Note: the PDK is modified. The flow below ran on ASAP7 with modified .lib files, in which the cells' delays, pin capacitances and power were randomly rescaled. The results are therefore not those of the original ASAP7. The other PDK files (.lef, .gds, wire RC) are unchanged.

### src/rtl/uart_rx_pkg.sv
// Shared types and constants for the UART receive controller.
package uart_rx_pkg;

    typedef enum logic [2:0] {
        IDLE   = 3'd0,
        START  = 3'd1,
        DATA   = 3'd2,
        PARITY = 3'd3,
        STOP   = 3'd4
    } rx_state_e;

    localparam int PRESC_8  = 8;
    localparam int PRESC_16 = 16;
    localparam int PRESC_32 = 32;

    localparam logic PAR_EVEN = 1'b0;
    localparam logic PAR_ODD  = 1'b1;

endpackage

### src/rtl/uart_rx_edge_bit_cnt.sv
// Oversampling edge counter, data bit counter and 3-sample majority voter
// for the UART receiver.
module uart_rx_edge_bit_cnt #(
    parameter int DATA_WIDTH = 8,
    parameter int PRESCALE_W = 6
) (
    input  logic                  CLK,
    input  logic                  RST,
    input  logic                  active,
    input  logic                  in_data,
    input  logic                  rx_in,
    input  logic [PRESCALE_W-1:0] prescale,
    output logic                  end_of_bit,
    output logic                  sample_pt,
    output logic                  last_bit,
    output logic                  majority
);

    localparam int BIT_W = $clog2(DATA_WIDTH + 1);

    logic [PRESCALE_W-1:0] edge_cnt;
    logic [PRESCALE_W-1:0] half;
    logic [BIT_W-1:0]      bit_cnt;
    logic [2:0]            samples;

    assign half       = prescale >> 1;
    assign end_of_bit = active && (edge_cnt == prescale - PRESCALE_W'(1));
    assign sample_pt  = active && (edge_cnt == half + PRESCALE_W'(2));
    assign last_bit   = (bit_cnt == BIT_W'(DATA_WIDTH - 1));
    assign majority   = (samples[0] & samples[1]) | (samples[0] & samples[2]) |
                        (samples[1] & samples[2]);

    always_ff @(posedge CLK or negedge RST) begin
        if (!RST) begin
            edge_cnt <= '0;
        end else if (!active || end_of_bit) begin
            edge_cnt <= '0;
        end else begin
            edge_cnt <= edge_cnt + PRESCALE_W'(1);
        end
    end

    always_ff @(posedge CLK or negedge RST) begin
        if (!RST) begin
            bit_cnt <= '0;
        end else if (!in_data) begin
            bit_cnt <= '0;
        end else if (end_of_bit) begin
            bit_cnt <= bit_cnt + BIT_W'(1);
        end
    end

    // Three samples straddle mid-bit so a single-cycle glitch is outvoted.
    always_ff @(posedge CLK or negedge RST) begin
        if (!RST) begin
            samples <= '0;
        end else if (active) begin
            if (edge_cnt == half - PRESCALE_W'(1)) samples[0] <= rx_in;
            if (edge_cnt == half)                  samples[1] <= rx_in;
            if (edge_cnt == half + PRESCALE_W'(1)) samples[2] <= rx_in;
        end
    end

endmodule

### src/rtl/uart_rx_ctrl.sv
// UART receive controller: frame FSM, deserialiser, parity/stop checks and
// the output word register with its one-cycle valid strobe.
module uart_rx_ctrl #(
    parameter int DATA_WIDTH = 8,
    parameter int PRESCALE_W = 6
) (
    input  logic                  CLK,
    input  logic                  RST,
    input  logic                  RX_IN,
    input  logic [PRESCALE_W-1:0] PRESCALE,
    input  logic                  PAR_EN,
    input  logic                  PAR_TYP,
    output logic [DATA_WIDTH-1:0] P_DATA,
    output logic                  DATA_VALID,
    output logic                  PAR_ERR,
    output logic                  STP_ERR
);

    import uart_rx_pkg::*;

    rx_state_e state, next_state;

    logic [PRESCALE_W-1:0] presc_n, presc_q;
    logic                  par_en_q, par_typ_q;
    logic                  end_of_bit, sample_pt, last_bit, majority;
    logic [DATA_WIDTH-1:0] shift;
    logic                  par_fail, stp_fail, par_exp;
    logic                  start_entry, shift_en, par_check, stp_check, frame_done;

    uart_rx_edge_bit_cnt #(
        .DATA_WIDTH(DATA_WIDTH),
        .PRESCALE_W(PRESCALE_W)
    ) u_cnt (
        .CLK       (CLK),
        .RST       (RST),
        .active    (state != IDLE),
        .in_data   (state == DATA),
        .rx_in     (RX_IN),
        .prescale  (presc_q),
        .end_of_bit(end_of_bit),
        .sample_pt (sample_pt),
        .last_bit  (last_bit),
        .majority  (majority)
    );

    always_comb begin
        presc_n = PRESCALE_W'(PRESC_8);
        if (PRESCALE == PRESCALE_W'(PRESC_16))      presc_n = PRESCALE_W'(PRESC_16);
        else if (PRESCALE == PRESCALE_W'(PRESC_32)) presc_n = PRESCALE_W'(PRESC_32);
    end

    assign par_exp = (^shift) ^ (par_typ_q == PAR_ODD);

    always_ff @(posedge CLK or negedge RST) begin
        if (!RST) state <= IDLE;
        else      state <= next_state;
    end

    always_comb begin
        next_state = state;
        case (state)
            IDLE:    if (!RX_IN) next_state = START;
            START:   if (end_of_bit) next_state = majority ? IDLE : DATA;
            DATA:    if (end_of_bit && last_bit) next_state = par_en_q ? PARITY : STOP;
            PARITY:  if (end_of_bit) next_state = STOP;
            STOP:    if (end_of_bit) next_state = IDLE;
            default: next_state = IDLE;
        endcase
    end

    always_comb begin
        start_entry = 1'b0;
        shift_en    = 1'b0;
        par_check   = 1'b0;
        stp_check   = 1'b0;
        frame_done  = 1'b0;
        case (state)
            IDLE:   start_entry = !RX_IN;
            DATA:   shift_en    = sample_pt;
            PARITY: par_check   = sample_pt;
            STOP: begin
                stp_check  = sample_pt;
                frame_done = end_of_bit;
            end
            default: ;
        endcase
    end

    // Frame configuration is frozen at the start edge so mid-frame input changes are ignored.
    always_ff @(posedge CLK or negedge RST) begin
        if (!RST) begin
            presc_q   <= PRESCALE_W'(PRESC_8);
            par_en_q  <= 1'b0;
            par_typ_q <= PAR_EVEN;
            shift     <= '0;
            par_fail  <= 1'b0;
            stp_fail  <= 1'b0;
        end else begin
            if (start_entry) begin
                presc_q   <= presc_n;
                par_en_q  <= PAR_EN;
                par_typ_q <= PAR_TYP;
                par_fail  <= 1'b0;
                stp_fail  <= 1'b0;
            end
            if (shift_en)                          shift    <= {majority, shift[DATA_WIDTH-1:1]};
            if (par_check && (majority != par_exp)) par_fail <= 1'b1;
            if (stp_check && !majority)             stp_fail <= 1'b1;
        end
    end

    always_ff @(posedge CLK or negedge RST) begin
        if (!RST) begin
            P_DATA     <= '0;
            DATA_VALID <= 1'b0;
            PAR_ERR    <= 1'b0;
            STP_ERR    <= 1'b0;
        end else begin
            DATA_VALID <= 1'b0;
            if (frame_done) begin
                PAR_ERR <= par_fail;
                STP_ERR <= stp_fail;
                if (!par_fail && !stp_fail) begin
                    P_DATA     <= shift;
                    DATA_VALID <= 1'b1;
                end
            end
        end
    end

endmodule

### config.mk
export PLATFORM = asap7
export DESIGN_NAME = uart_rx_ctrl
export DESIGN_NICKNAME = d
export VERILOG_FILES = /design/src/rtl/uart_rx_pkg.sv /design/src/rtl/uart_rx_edge_bit_cnt.sv /design/src/rtl/uart_rx_ctrl.sv
export SDC_FILE = /design/constraint.sdc
export NUM_CORES = 1
export LEC_CHECK = 0
export ABC_CLOCK_PERIOD_IN_PS = 320
export BUFFER_PORTS_ARGS = -buffer_cell BUFx2_ASAP7_75t_R
export CORE_MARGIN = 2
export CORE_UTILIZATION = 40
export CORNER = TC
export CTS_CLUSTER_DIAMETER = 50
export CTS_CLUSTER_SIZE = 24
export DETAILED_ROUTE_END_ITERATION = 16
export PLACE_DENSITY = 0.65
export SLEW_MARGIN = 20
export SYNTH_ARGS = -nofsm -noshare
export SYNTH_HDL_FRONTEND = slang
export SYNTH_HIERARCHICAL = 1
export SYNTH_MINIMUM_KEEP_SIZE = 0
export SYNTH_SLANG_ARGS = --single-unit
export TC_NLDM_LIB_FILES = /design/modified/asap7sc7p5t_AO_RVT_TT_nldm_211120.lib /design/modified/asap7sc7p5t_INVBUF_RVT_TT_nldm_220122.lib /design/modified/asap7sc7p5t_OA_RVT_TT_nldm_211120.lib /design/modified/asap7sc7p5t_SIMPLE_RVT_TT_nldm_211120.lib /design/modified/asap7sc7p5t_SEQ_RVT_TT_nldm_220123.lib
### constraint.sdc
# times in ps, capacitances in fF
create_clock -name CLK -period 320 [get_ports CLK]
set_input_delay 32 -clock CLK [delete_from_list [all_inputs] [get_ports CLK]]
set_output_delay 32 -clock CLK [all_outputs]
set_load 0.5 [all_outputs]
### asap7_excerpts/config.mk
# Some lines of asap7/config.mk
# A value set with ?= is a default, which the design's own settings replace.
export DONT_USE_CELLS          = *x1p*_ASAP7* *xp*_ASAP7*
export DONT_USE_CELLS          += SDF* ICG*
export IO_PLACER_H             ?= M4
export IO_PLACER_V             ?= M5
export MIN_ROUTING_LAYER       ?= M2
export MIN_CLK_ROUTING_LAYER   ?= M4
export MAX_ROUTING_LAYER       ?= M7
### asap7_excerpts/tech.lef
# Some lines of asap7/lef/asap7_tech_1x_201209.lef
LAYER M1
  TYPE ROUTING ;
  DIRECTION VERTICAL ;
  PITCH 0.036 ;
  WIDTH 0.018 ;
END M1
LAYER M2
  TYPE ROUTING ;
  DIRECTION HORIZONTAL ;
  WIDTH 0.018 ;
  PITCH 0.045 0.036 ;
END M2
LAYER M3
  TYPE ROUTING ;
  DIRECTION VERTICAL ;
  PITCH 0.036 ;
  WIDTH 0.018 ;
END M3
LAYER M4
  TYPE ROUTING ;
  DIRECTION HORIZONTAL ;
  PITCH 0.048 ;
  WIDTH 0.024 ;
END M4
LAYER M5
  TYPE ROUTING ;
  DIRECTION VERTICAL ;
  PITCH 0.048 ;
  WIDTH 0.024 ;
END M5
LAYER M6
  TYPE ROUTING ;
  DIRECTION HORIZONTAL ;
  PITCH 0.064 ;
  WIDTH 0.032 ;
END M6
LAYER M7
  TYPE ROUTING ;
  DIRECTION VERTICAL ;
  PITCH 0.064 ;
  WIDTH 0.032 ;
  TYPE ROUTING ;
  DIRECTION VERTICAL ;
END M7
# Some lines of asap7/lef/asap7sc7p5t_28_R_1x_220121a.lef
SITE asap7sc7p5t
  CLASS CORE ;
  SIZE 0.054 BY 0.270 ;
END asap7sc7p5t
### asap7_excerpts/setRC.tcl
# Some lines of asap7/setRC.tcl
# Resistance in kohm and capacitance in fF, per um of wire. Final timing uses extracted values instead.
set_layer_rc -layer M2 -resistance 4.62311E-02 -capacitance 1.84542E-01
set_layer_rc -layer M3 -resistance 3.63251E-02 -capacitance 1.53955E-01
set_layer_rc -layer M4 -resistance 2.03083E-02 -capacitance 1.89434E-01
set_layer_rc -layer M5 -resistance 1.93005E-02 -capacitance 1.71593E-01
set_layer_rc -layer M6 -resistance 1.18619E-02 -capacitance 1.76146E-01
set_layer_rc -layer M7 -resistance 1.25311E-02 -capacitance 1.47030E-01
set_wire_rc -signal -resistance 3.23151E-02 -capacitance 1.73323E-01
set_wire_rc -clock -resistance 5.13971E-02 -capacitance 1.44549E-01
### asap7_excerpts/modified/cells.lib
/* Modified .lib (not the original ASAP7 values) */
/* An excerpt, not the whole library; the values are the modified ones that the flow read. Cells:
   for some kinds of gate, the type with the most total area after synthesis of run 1. Some cells of
   the worst setup path after synthesis of run 1 are included. Delay tables are given for some arcs
   of that path, cut to the rows and columns near its slews and loads. Of an arc's conditions, only
   those that set its delay on the path are kept. The other tables are samples, cut to their first
   index points. All files have the units and conditions of the first. Everything else is left out.
   */
/* /design/modified/asap7sc7p5t_AO_RVT_TT_nldm_211120.lib (modified) */
library (asap7sc7p5t_AO_RVT_TT_nldm_211120) {
  delay_model : table_lookup;
  capacitive_load_unit (1,ff);
  leakage_power_unit : "1pW";
  time_unit : "1ps";
  voltage_unit : "1V";
  nom_voltage : 0.7;
  lu_table_template (delay_template_7x7_x1) {
    variable_1 : input_net_transition;
    variable_2 : total_output_net_capacitance;
  }
  cell (AO21x1_ASAP7_75t_R) {
    area : 0.08748;
    leakage_power () {
      value : 95.8531;
    }
    pin (Y) {
      direction : output;
      function : "(A1 * A2) + (B)";
    }
    pin (A1) {
      direction : input;
      capacitance : 0.756194;
    }
    pin (A2) {
      direction : input;
      capacitance : 0.775227;
    }
    pin (B) {
      direction : input;
      capacitance : 0.776202;
    }
  }
  cell (AO221x2_ASAP7_75t_R) {
    area : 0.16038;
    pin (Y) {
      direction : output;
      function : "(A1 * A2) + (B1 * B2) + (C)";
      timing () {
        related_pin : "C";
        timing_sense : positive_unate;
        timing_type : combinational;
        when : "(A1 * !A2 * B1 * !B2)";
        cell_fall (delay_template_7x7_x1) {
          index_1 ("5, 10");
          index_2 ("1.44, 2.88, 5.76");
          values ( \
            "29.811, 33.2765, 38.7839", \
            "30.8629, 34.329, 39.8147" \
          );
        }
      }
    }
    pin (A1) {
      direction : input;
      capacitance : 0.641036;
    }
    pin (A2) {
      direction : input;
      capacitance : 0.594502;
    }
    pin (B1) {
      direction : input;
      capacitance : 0.70388;
    }
    pin (B2) {
      direction : input;
      capacitance : 0.659214;
    }
    pin (C) {
      direction : input;
      capacitance : 0.654545;
    }
  }
}
/* /design/modified/asap7sc7p5t_INVBUF_RVT_TT_nldm_220122.lib (modified) */
library (asap7sc7p5t_INVBUF_RVT_TT_nldm_211120) {
  lu_table_template (delay_template_7x7_x1) {
    variable_1 : input_net_transition;
    variable_2 : total_output_net_capacitance;
  }
  cell (BUFx12f_ASAP7_75t_R) {
    area : 0.26244;
    pin (Y) {
      direction : output;
      function : "A";
      timing () {
        related_pin : "A";
        timing_sense : positive_unate;
        timing_type : combinational;
        cell_rise (delay_template_7x7_x1) {
          index_1 ("10, 20, 40");
          index_2 ("5.76, 11.52, 23.04");
          values ( \
            "14.9257, 17.2014, 21.1627", \
            "17.7707, 20.0355, 23.9996", \
            "22.0546, 24.3781, 28.4224" \
          );
        }
      }
    }
    pin (A) {
      direction : input;
      capacitance : 2.95203;
    }
  }
  cell (BUFx6f_ASAP7_75t_R) {
    area : 0.1458;
    leakage_power () {
      value : 233.285;
    }
    pin (Y) {
      direction : output;
      function : "A";
    }
    pin (A) {
      direction : input;
      capacitance : 1.51562;
    }
  }
  cell (INVx1_ASAP7_75t_R) {
    area : 0.04374;
    leakage_power () {
      value : 40.4155;
    }
    pin (Y) {
      direction : output;
      function : "!A";
      timing () {
        related_pin : "A";
        timing_sense : negative_unate;
        timing_type : combinational;
        cell_rise (delay_template_7x7_x1) {
          index_1 ("10, 20, 40");
          index_2 ("2.88, 5.76");
          values ( \
            "11.0803, 18.3923", \
            "13.5453, 20.7728", \
            "18.0711, 25.5756" \
          );
        }
      }
    }
    pin (A) {
      direction : input;
      capacitance : 0.960888;
    }
  }
}
/* /design/modified/asap7sc7p5t_OA_RVT_TT_nldm_211120.lib (modified) */
library (asap7sc7p5t_OA_RVT_TT_nldm_211120) {
  lu_table_template (delay_template_7x7_x1) {
    variable_1 : input_net_transition;
    variable_2 : total_output_net_capacitance;
  }
  cell (OA21x2_ASAP7_75t_R) {
    area : 0.10206;
    leakage_power () {
      value : 85.3546;
    }
    pin (Y) {
      direction : output;
      function : "(A1 * B) + (A2 * B)";
      timing () {
        related_pin : "A2";
        timing_sense : positive_unate;
        timing_type : combinational;
        cell_rise (delay_template_7x7_x1) {
          index_1 ("5, 10, 20");
          index_2 ("1.44, 2.88, 5.76");
          values ( \
            "13.7274, 16.1881, 20.4512", \
            "14.7125, 17.1739, 21.4351", \
            "16.8046, 19.2886, 23.5456" \
          );
        }
      }
    }
    pin (A1) {
      direction : input;
      capacitance : 0.643433;
    }
    pin (A2) {
      direction : input;
      capacitance : 0.678474;
    }
    pin (B) {
      direction : input;
      capacitance : 0.664279;
    }
  }
}
/* /design/modified/asap7sc7p5t_SIMPLE_RVT_TT_nldm_211120.lib (modified) */
library (asap7sc7p5t_SIMPLE_RVT_TT_nldm_211120) {
  lu_table_template (delay_template_7x7_x1) {
    variable_1 : input_net_transition;
    variable_2 : total_output_net_capacitance;
  }
  power_lut_template (power_template_7x7_x1) {
    variable_1 : input_transition_time;
    variable_2 : total_output_net_capacitance;
  }
  cell (AND2x2_ASAP7_75t_R) {
    area : 0.08748;
    pin (Y) {
      direction : output;
      function : "(A * B)";
      timing () {
        related_pin : "A";
        timing_sense : positive_unate;
        timing_type : combinational;
        cell_fall (delay_template_7x7_x1) {
          index_1 ("40, 80");
          index_2 ("1.44, 2.88");
          values ( \
            "28.213, 31.0303", \
            "36.9684, 39.9936" \
          );
        }
      }
    }
    pin (A) {
      direction : input;
      capacitance : 0.594491;
    }
    pin (B) {
      direction : input;
      capacitance : 0.647376;
    }
  }
  cell (AND3x1_ASAP7_75t_R) {
    area : 0.08748;
    leakage_power () {
      value : 58.4408;
    }
    pin (Y) {
      direction : output;
      function : "(A * B * C)";
      internal_power () {
        related_pin : "C";
        rise_power (power_template_7x7_x1) {
          index_1 ("5, 10");
          index_2 ("0.72, 1.44, 2.88");
          values ( \
            "0.104803, 0.109375, 0.114289", \
            "0.101357, 0.105719, 0.110662" \
          );
        }
      }
    }
    pin (A) {
      direction : input;
      capacitance : 0.725399;
    }
    pin (B) {
      direction : input;
      capacitance : 0.680208;
    }
    pin (C) {
      direction : input;
      capacitance : 0.679317;
    }
  }
  cell (MAJx2_ASAP7_75t_R) {
    area : 0.13122;
    leakage_power () {
      value : 100.287;
    }
    pin (Y) {
      direction : output;
      function : "(A * B) + (A * C) + (B * C)";
      timing () {
        related_pin : "A";
        timing_sense : positive_unate;
        timing_type : combinational;
        cell_rise (delay_template_7x7_x1) {
          index_1 ("5, 10, 20");
          index_2 ("1.44, 2.88");
          values ( \
            "20.7162, 24.3922", \
            "22.1264, 25.7951", \
            "25.2186, 28.873" \
          );
        }
      }
    }
    pin (A) {
      direction : input;
      capacitance : 0.81276;
    }
    pin (B) {
      direction : input;
      capacitance : 1.53369;
    }
    pin (C) {
      direction : input;
      capacitance : 1.30425;
    }
  }
  cell (NAND2x1_ASAP7_75t_R) {
    area : 0.08748;
    leakage_power () {
      value : 45.6178;
    }
    pin (Y) {
      direction : output;
      function : "(!A) + (!B)";
      timing () {
        related_pin : "B";
        timing_sense : negative_unate;
        timing_type : combinational;
        cell_rise (delay_template_7x7_x1) {
          index_1 ("10, 20");
          index_2 ("2.88, 5.76, 11.52");
          values ( \
            "18.8519, 30.2863, 52.8578", \
            "22.425, 33.8089, 56.5159" \
          );
        }
      }
    }
    pin (A) {
      direction : input;
      capacitance : 1.20802;
    }
    pin (B) {
      direction : input;
      capacitance : 1.2082;
    }
  }
  cell (NOR2x1_ASAP7_75t_R) {
    area : 0.08748;
    leakage_power () {
      value : 63.1884;
    }
    pin (Y) {
      direction : output;
      function : "(!A * !B)";
      timing () {
        related_pin : "A";
        timing_sense : negative_unate;
        timing_type : combinational;
        cell_rise (delay_template_7x7_x1) {
          index_1 ("5, 10, 20");
          index_2 ("0.72, 1.44, 2.88");
          values ( \
            "5.69764, 7.42002, 10.8131", \
            "6.6207, 8.35668, 11.7674", \
            "8.08626, 10.018, 13.447" \
          );
        }
      }
    }
    pin (A) {
      direction : input;
      capacitance : 1.02139;
    }
    pin (B) {
      direction : input;
      capacitance : 1.03752;
    }
  }
  cell (OR3x1_ASAP7_75t_R) {
    area : 0.08748;
    leakage_power () {
      value : 48.4054;
    }
    pin (Y) {
      direction : output;
      function : "(A) + (B) + (C)";
      timing () {
        related_pin : "A";
        timing_sense : positive_unate;
        timing_type : combinational;
        cell_rise (delay_template_7x7_x1) {
          index_1 ("5, 10");
          index_2 ("0.72, 1.44, 2.88");
          values ( \
            "10.2446, 12.601, 17.0791", \
            "11.5349, 13.8869, 18.372" \
          );
        }
      }
    }
    pin (A) {
      direction : input;
      capacitance : 0.834028;
    }
    pin (B) {
      direction : input;
      capacitance : 0.779817;
    }
    pin (C) {
      direction : input;
      capacitance : 0.780221;
    }
  }
  cell (TIEHIx1_ASAP7_75t_R) {
    area : 0.04374;
    leakage_power () {
      value : 0.613783;
    }
    pin (H) {
      direction : output;
      function : "1";
    }
  }
  cell (XNOR2x2_ASAP7_75t_R) {
    area : 0.16038;
    leakage_power () {
      value : 139.557;
    }
    pin (Y) {
      direction : output;
      function : "(A * B) + (!A * !B)";
      timing () {
        related_pin : "A";
        timing_sense : positive_unate;
        timing_type : combinational;
        when : "B";
        cell_rise (delay_template_7x7_x1) {
          index_1 ("5, 10");
          index_2 ("1.44, 2.88, 5.76");
          values ( \
            "16.5346, 19.3251, 24.1172", \
            "17.4064, 20.1965, 24.9896" \
          );
        }
      }
      internal_power () {
        related_pin : "B";
        when : "!A";
        rise_power (power_template_7x7_x1) {
          index_1 ("5, 10, 20");
          index_2 ("1.44, 2.88, 5.76");
          values ( \
            "0.440722, 0.447776, 0.454708", \
            "0.437159, 0.44392, 0.450599", \
            "0.431912, 0.438673, 0.445731" \
          );
        }
      }
    }
    pin (A) {
      direction : input;
      capacitance : 1.30336;
    }
    pin (B) {
      direction : input;
      capacitance : 1.26007;
    }
  }
}
/* /design/modified/asap7sc7p5t_SEQ_RVT_TT_nldm_220123.lib (modified) */
library (asap7sc7p5t_SEQ_RVT_TT_nldm_220123) {
  lu_table_template (delay_template_7x7) {
    variable_1 : input_net_transition;
    variable_2 : total_output_net_capacitance;
  }
  power_lut_template (passive_power_template_7x1) {
    variable_1 : input_transition_time;
  }
  cell (DFFASRHQNx1_ASAP7_75t_R) {
    area : 0.37908;
    leakage_power () {
      value : 141.392;
    }
    pin (QN) {
      direction : output;
      function : "IQN";
      timing () {
        related_pin : "CLK";
        timing_sense : non_unate;
        timing_type : rising_edge;
        cell_fall (delay_template_7x7) {
          index_1 ("5, 10, 20");
          index_2 ("2.88, 5.76");
          values ( \
            "65.1996, 78.2259", \
            "66.877, 79.9033", \
            "70.137, 83.1656" \
          );
        }
      }
    }
    pin (CLK) {
      direction : input;
      capacitance : 0.555479;
      internal_power () {
        when : "(!D * !RESETN * !SETN * !QN)";
        rise_power (passive_power_template_7x1) {
          index_1 ("5, 10");
          values ( \
            "0.360469, 0.356546" \
          );
        }
      }
    }
    pin (D) {
      direction : input;
      capacitance : 0.674015;
    }
    pin (RESETN) {
      direction : input;
      capacitance : 0.887748;
    }
    pin (SETN) {
      direction : input;
      capacitance : 1.29534;
    }
    ff (IQN,IQNN) {
      clear : "!SETN";
      clocked_on : "CLK";
      next_state : "!D";
      preset : "!RESETN";
    }
  }
}
The following results are with the modified .lib, not the original.
[Use of the excerpt's cells after synthesis of run 1]
Cells by type
  DFFASRHQNx1: count 42, total area 15.921 sq um
  AND3x1: count 22, total area 1.925 sq um
  XNOR2x2: count 12, total area 1.925 sq um
  OA21x2: count 18, total area 1.837 sq um
  NAND2x1: count 19, total area 1.662 sq um
  INVx1: count 37, total area 1.618 sq um
  AO21x1: count 13, total area 1.137 sq um
  OR3x1: count 13, total area 1.137 sq um
  BUFx6f: count 5, total area 0.729 sq um
  AND2x2: count 8, total area 0.700 sq um
  NOR2x1: count 6, total area 0.525 sq um
  BUFx12f: count 1, total area 0.262 sq um
  AO221x2: count 1, total area 0.160 sq um
  MAJx2: count 1, total area 0.131 sq um
  TIEHIx1: count 2, total area 0.087 sq um
  types not in the excerpt (23): count 80, total area 9.375 sq um
  all cells: count 280, total area 39.133 sq um

[Worst setup path after synthesis of run 1, arc by arc]
OpenSTA, ideal clock, no wires.
Start of the path
  path type: flip-flop to flip-flop
  clock arrival at the launching flip-flop: 0.0 ps
Arcs
  DFFASRHQNx1: timing arc CLK->QN, edge in and out rise->fall, slew at the input 0.0 ps, fanout 7, load 5.73 fF, arc delay 76.4 ps
  AND2x2: timing arc A->Y, edge in and out fall->fall, slew at the input 54.6 ps, fanout 3, load 2.65 fF, arc delay 33.8 ps
  NAND2x1: timing arc B->Y, edge in and out fall->rise, slew at the input 13.4 ps, fanout 8, load 5.85 fF, arc delay 31.8 ps
  INVx1: timing arc A->Y, edge in and out rise->fall, slew at the input 57.4 ps, fanout 2, load 1.61 fF, arc delay 13.7 ps
  AO21x1: timing arc B->Y, edge in and out fall->fall, slew at the input 15.2 ps, fanout 1, load 0.65 fF, arc delay 19.2 ps
  AO221x2: timing arc C->Y, edge in and out fall->fall, slew at the input 7.9 ps, fanout 3, load 2.94 fF, arc delay 34.0 ps
  BUFx6f: timing arc A->Y, edge in and out fall->fall, slew at the input 16.5 ps, fanout 10, load 9.46 fF, arc delay 21.7 ps
  INVx1: timing arc A->Y, edge in and out fall->rise, slew at the input 13.6 ps, fanout 6, load 5.12 fF, arc delay 17.6 ps
  AND4x2: timing arc C->Y, edge in and out rise->rise, slew at the input 30.2 ps, fanout 1, load 1.51 fF, arc delay 35.5 ps
  BUFx6f: timing arc A->Y, edge in and out rise->rise, slew at the input 15.2 ps, fanout 8, load 11.40 fF, arc delay 21.7 ps
  BUFx12f: timing arc A->Y, edge in and out rise->rise, slew at the input 18.5 ps, fanout 10, load 7.30 fF, arc delay 17.9 ps
  OA21x2: timing arc A2->Y, edge in and out rise->rise, slew at the input 9.5 ps, fanout 1, load 0.67 fF, arc delay 13.3 ps
At the end point
  arrival time: 336.7 ps
  required time: 302.2 ps
  path slack: -34.6 ps

The following results are with the modified .lib, not the original.
==> results of run 1 <==
-- cells in the final DEF (no fill, tap or decap), drive strengths merged --
cell type	count
BUF	46
DFFASRHQN	42
TIEHI	42
INV	41
AND3	26
NAND2	19
OA21	18
TIELO	15
OR3	13
AO21	13
XNOR2	12
XOR2	11
OAI21	10
AOI21	9
AND2	9
OR4	7
NOR2	6
OR2	5
AO32	4
OA211	3
NAND3	3
AND4	3
OR5	2
AND5	2
OAI22	1
AO221	1
MAJ	1
AOI22	1
AO22	1
AOI211	1
-- report_power, final --
part / switching [mW] / internal [mW]
clock network: 0.0646 / 0.0158
logic: 0.126 / 0.112
registers: 0.0245 / 0.192
-- area by class of cell --
type	instances	area (um2)
clock buffer	5	0.365
clock inverter	3	0.204
fill	530	49.8
inverter	38	1.75
multi-input combinational	181	19.7
sequential	42	15.9
tap	72	2.10
tie	57	2.49
timing repair buffer	41	3.19
-- critical path: cells and delay by family (launching register included) --
family	cells	cell delay (ps)
compound gates	3	72
flops	1	62
simple gates	3	135
buf+inv	2	22
-- sequential cells by signal, indices dropped and copies added (netlist names) --
name	count
P_DATA	8
shift	8
u_cnt/edge_cnt	6
u_cnt/bit_cnt	4
presc_q	3
state	3
u_cnt/samples	3
DATA_VALID	1
PAR_ERR	1
STP_ERR	1
par_en_q	1
par_fail	1
par_typ_q	1
stp_fail	1
-- metrics by stage --
stage                      util  setup TNS, ps  area [um2]  instances
after floorplan               -          -95.8        41.6        334
final                     0.478              0        45.7        439
after CTS                 0.478              0        45.6        438
after detailed placement  0.468              0        44.7        425
after global placement    0.468              0        44.7        425
after global routing      0.478              0        45.7        439
-- layer usage --
metal	part of all wire	up-vias	wire length (um)	global-route usage
M2	0.42	1440	274	0.0952
M3	0.50	77	332	0.0866
M7	0	-	0	0
M4	0.053	18	35	0.0128
M6	0	0	0	0
M1	-	1051	-	-
M5	0.026	0	17	0.0114
-- final timing paths --
path / start / end / slack (ps)
max: presc_q[3] / P_DATA[4] / 10
min: PAR_TYP / par_typ_q / 3
max reg2reg: presc_q[3] / P_DATA[4] / 10
min reg2reg: presc_q[5] / presc_q[5] / 51
max in group asynchronous: RST / presc_q[3] / 226
min in group asynchronous: RST / PAR_ERR / 9
-- cells by family (layout without fill, tap and decap cells) --
| kind of cell | count (synthesis) | count (layout) |
|---|---|---|
| buffers and inverters | 54 | 87 |
| DFF | 42 | 42 |
| other | 3 | 57 |
| adders and majority gates | 1 | 1 |
| xor gates and xnor gates | 23 | 23 |
| AOI/OAI and AO/OA | 62 | 62 |
| and+or+nand+nor | 95 | 95 |
==> impl_metrics.py, run 1 <==
metrics = {
    "status": {
        "status": "finished, final reports clean",
    },
    "yosys": {
        "synth_top_area_cell": "DFFASRHQNx1",
        "yosysMostFrequentCell": "DFFASRHQNx1",
        "ys_warn_count": 33,
        "synth-xor-area-share": 0.0943,
        "netlist_instances": 280,
        "synth.distinct_cells": 38,
        "synth_seq_area_share": 0.407,
        "ys.flop_type": "DFFASRHQNx1",
        "syn_avg_cell_area_um2": 0.140,
        "async_reset_ff_frac": 1.00,
        "synth_common_cells": "DFFASRHQNx1, INVx1, AND3x1",
        "synth_simple_gate_area_share": 0.231,
        "yosysTopAreaCellShare": 0.407,
        "syn_area_um2": 39.1,
        "synthAdderAreaFrac": 0.00335,
        "synth_compound_area_frac": 0.173,
        "yosys-top-cells-area": "DFFASRHQNx1, AND3x1, XNOR2x2, OA21x2, XOR2x2",
        "synth-seq-cells": 42,
        "synth_comb_area_leader": "simple AND/OR/NAND/NOR gates",
    },
    "power": {
        "power_density_nw_per_um2": 11700,
        "power.leakage_nw": 20.3,
        "p_total_mw": 0.535,
        "irDropWorstVdd_mv": 2.75,
    },
    "timing": {
        "rsz0062_at_grt": "false",
        "layout_setup_ws_ps": 10.4,
        "fin_worst_skew_ps": 6.70,
        "fin_crit_ps": 310,
        "fmax_mhz": 3230,
        "hold_violations": 0,
        "worstMarginPinSlew_ps": 194,
        "slew_headroom": 0.393,
        "post-route-period-util": 0.968,
        "whs_ps": 2.69,
        "setup_viol": 0,
        "drv_slew": 0,
    },
    "layout": {
        "area_growth_pct": 16.8,
        "drive_above_1_share": 0.319,
        "fin_nets": 377,
        "diodes": 0,
    },
    "placed_design": {
        "place_congestion": 0.512,
        "port-buffer-count": 21,
        "dp_slack_ps": 18.4,
        "dp_hpwl_um": 497,
    },
    "clock_network": {
        "cts_max_path_buffers": 2,
        "clk_latency_ps": 54,
        "clkSlewWorstSetupHoldPaths_ps": 42,
        "cts_setup_buffers": 0,
        "cts_tree": "built",
        "clock-sinks": 42,
        "postCtsResizedCells": 0,
        "htree_levels": 2,
        "cts_root_buffer": "BUFx2",
        "cts_hold_buf": 5,
        "cts_buffers": 5,
    },
    "floorplanning": {
        "start_util": 0.410,
        "die_h_um": 13.9,
        "core-area_um2": 95.5,
        "io_pins": 22,
        "fp-row-count": 36,
        "die-width_um": 13.9,
        "die-area_um2": 193,
    },
    "detailed_routing": {
        "vias_per_cell": 5.89,
        "wire_per_inst_um": 1.50,
        "firstDrtPassIters": 2,
        "antenna_left": 0,
        "num_vias": 2586,
        "route.detailed.drc": 0,
        "drt_iter0_drc": 47,
        "finalWirelength_um": 660,
    },
    "worst_setup_path": {
        "rr_worst_depth": 8,
        "max_stage_delay_ps": 64,
        "crit_fanout": 17,
        "arrival_ps": 350,
        "worstPathRequired_ps": 360,
        "critPathKind": "register to register",
        "cp_slowest_cell": "AND4x2",
        "cp-start-kind": "register",
        "path_cells": "INVx1 -> OR4x1 -> OR4x1 -> OA21x2 -> AO221x2 -> INVx4 -> AND4x2 -> OA21x2",
        "end_kind": "register",
    },
    "global_routing": {
        "grt_overflow_total": 0,
        "grt_use_total": 0.0424,
        "grt_pass1_wl_um": 1100,
        "grt_max_degree": 43,
        "grt_pass1_vias": 2421,
    },
    "job": {
        "cap_violations": 0,
    },
    "worst_hold_path": {
        "hold_class": "primary input to register",
        "whs_path_depth": 3,
    },
}
Power figures use the tool's default switching activity.
==> run 2, diff against run 1 <==
--- a/config.mk
+++ b/config.mk
@@ -14,6 +14,7 @@
 export CTS_CLUSTER_SIZE = 24
 export DETAILED_ROUTE_END_ITERATION = 16
 export PLACE_DENSITY = 0.65
+export REMOVE_ABC_BUFFERS = 1
 export SLEW_MARGIN = 20
 export SYNTH_ARGS = -nofsm -noshare
 export SYNTH_HDL_FRONTEND = slang
The following results are with the modified .lib, not the original.
==> run 2 against run 1 <==
Effect of this change:
- critical path depth is 1 higher
- first-iteration DRC count rose by 26%
- cell count rose by 0.91%
- utilization grew 0.32 points
- sequential share of layout area down 0.23 points
- sequential power up 2%
- design area grew 0.67%
- clock power is 1% lower
- combinational power about the same
==> impl_metrics.py, run 2 (same netlist as run 1, synthesis figures left out) <==
metrics = {
    "worst_setup_path": {
        "critPathKind": "register to register",
        "rr_worst_depth": 9,
        "rr_endpoint": "P_DATA[3]",
        "r2r_slack_ps": 11,
        "cp-start-kind": "register",
        "end_kind": "register",
        "worstPathRequired_ps": 359,
        "crit_end": "P_DATA[3]",
        "timing.rr.start": "presc_q[3]",
        "arrival_ps": 348,
        "startpoint": "presc_q[3]",
        "crit_fanout": 17,
    },
    "floorplanning": {
        "start_util": 0.410,
        "die-width_um": 13.9,
        "fp-row-count": 36,
        "die-area_um2": 193,
        "io_pins": 22,
        "core-area_um2": 95.5,
        "die_h_um": 13.9,
    },
    "timing": {
        "drv_slew": 0,
        "post-route-period-util": 0.965,
        "fin_crit_ps": 309,
        "fmax_mhz": 3240,
        "fin_worst_skew_ps": 6.98,
        "setup_tns_ps": 0,
        "setup_viol": 0,
        "layout_setup_ws_ps": 11.1,
        "rsz0062_at_grt": "false",
        "slew_headroom": 0.560,
        "hold_violations": 0,
        "worstMarginPinSlew_ps": 141,
    },
    "layout": {
        "seq_area_um2": 15.9,
        "top_regs": "P_DATA (8), shift (8), u_cnt/edge_cnt (6)",
        "area_growth_pct": 17.5,
        "nFillCells": 514,
        "diodes": 0,
        "multiInputGateArea_um2": 19.6,
        "drive_above_1_share": 0.321,
        "fin_nets": 381,
        "final_cell_mix": "DFFASRHQNx1, TIEHIx1, INVx1",
    },
    "clock_network": {
        "clkSlewWorstSetupHoldPaths_ps": 45,
        "cts_root_buffer": "BUFx2",
        "postCtsResizedCells": 0,
        "clk_latency_ps": 53,
        "cts_max_path_buffers": 2,
        "htree_levels": 2,
        "cts_tree": "built",
        "cts_buffers": 5,
        "clock-sinks": 42,
    },
    "detailed_routing": {
        "finalWirelength_um": 665,
        "firstDrtPassIters": 3,
        "drt_iter0_drc": 59,
        "vias_per_cell": 5.85,
        "num_vias": 2592,
        "antenna_left": 0,
        "route.detailed.drc": 0,
        "wire_per_inst_um": 1.50,
    },
    "power": {
        "power.leakage_nw": 20.6,
        "power_density_nw_per_um2": 11600,
        "seqPwrFrac": 0.412,
        "netSwitchingFraction": 0.398,
        "pwr-share-comb": 0.440,
        "intPower_mw": 0.322,
        "switchingPower_mw": 0.213,
        "irDropWorstVdd_mv": 2.97,
        "pwr-share-clk": 0.149,
    },
    "placed_design": {
        "port-buffer-count": 21,
        "dp_slack_ps": 6.31,
        "place_congestion": 0.538,
        "dp_hpwl_um": 518,
    },
    "global_routing": {
        "grt_use_total": 0.0429,
        "grt_overflow_total": 0,
        "grt_pass1_vias": 2442,
        "grt_max_degree": 30,
        "grt_pass1_wl_um": 1130,
    },
    "status": {
        "status": "finished, final reports clean",
    },
    "job": {
        "cap_violations": 0,
    },
    "worst_hold_path": {
        "hold_class": "primary input to asynchronous set/reset pin",
    },
}
run 2: cell types whose count changed in the layout (fill, tap and decap cells not counted), sizes merged:
cell | before | now
BUF | 46 | 50
run 2: power groups by stage:
stage	logic (mW)	registers, mW	clock network (mW)
detailed placement	0.234	0.226	0
finish	0.235	0.220	0.0794
floorplan	0.182	0.242	0
global placement	0.232	0.226	0
global route	0.246	0.222	0.0855
CTS	0.235	0.220	0.0806
run 2: final cells by class:
cell class,count,area share
timing repair buffer,45,0.0783
tap,72,0.0456
tie,57,0.0542
inverter,38,0.0371
multi-input combinational,181,0.426
clock buffer,5,0.00792
sequential,42,0.346
clock inverter,3,0.00444
run 2: critical path: stages, from the launching register on:
cell,delay (ps)
DFFASRHQNx1,63
INVx1,14
OR4x1,40
OR4x1,32
OA21x2,12
AO221x2,31
INVx1,19
AND4x2,36
BUFx6f,24
OA21x2,18
run 2: worst min-delay path by stage:
| stage | to | slack [ps] |
|---|---|---|
| after global routing | par_en_q | 2 |
| after CTS | par_en_q | 2 |
| after detailed placement | par_typ_q | 53 |
| after floorplan | presc_q[3] | 6 |
| after global placement | par_typ_q | 53 |
| final | P_DATA[2] | 2 |
run 2: layer usage:
layer / global-route usage / wire length (um) / vias up
M7: 0 / 0 / -
M6: 0 / 0 / 0
M5: 0.0166 / 27 / 0
M4: 0.00853 / 33 / 20
M3: 0.0844 / 323 / 91
M2: 0.0994 / 282 / 1422
M1: - / - / 1059
run 2: stage by stage:
stage | total power, mW | cells | hold WS (ps) | instance area (um2) | utilization
detailed placement | 0.461 | 428 | 52.9 | 44.8 | 0.469
floorplan | 0.423 | 318 | 6.13 | 39.7 | -
global placement | 0.458 | 428 | 52.7 | 44.8 | 0.469
CTS | 0.536 | 443 | 1.99 | 46.0 | 0.482
finish | 0.535 | 443 | 1.70 | 46.0 | 0.482
global route | 0.554 | 443 | 1.67 | 46.0 | 0.482
run 2: repair_timing:
action / 4_1_cts / 5_1_grt
setup endpoints to repair: 7 / 0
hold endpoints to repair: 33 / 0
setup buffers: 1 / 0
hold buffers: 6 / 0
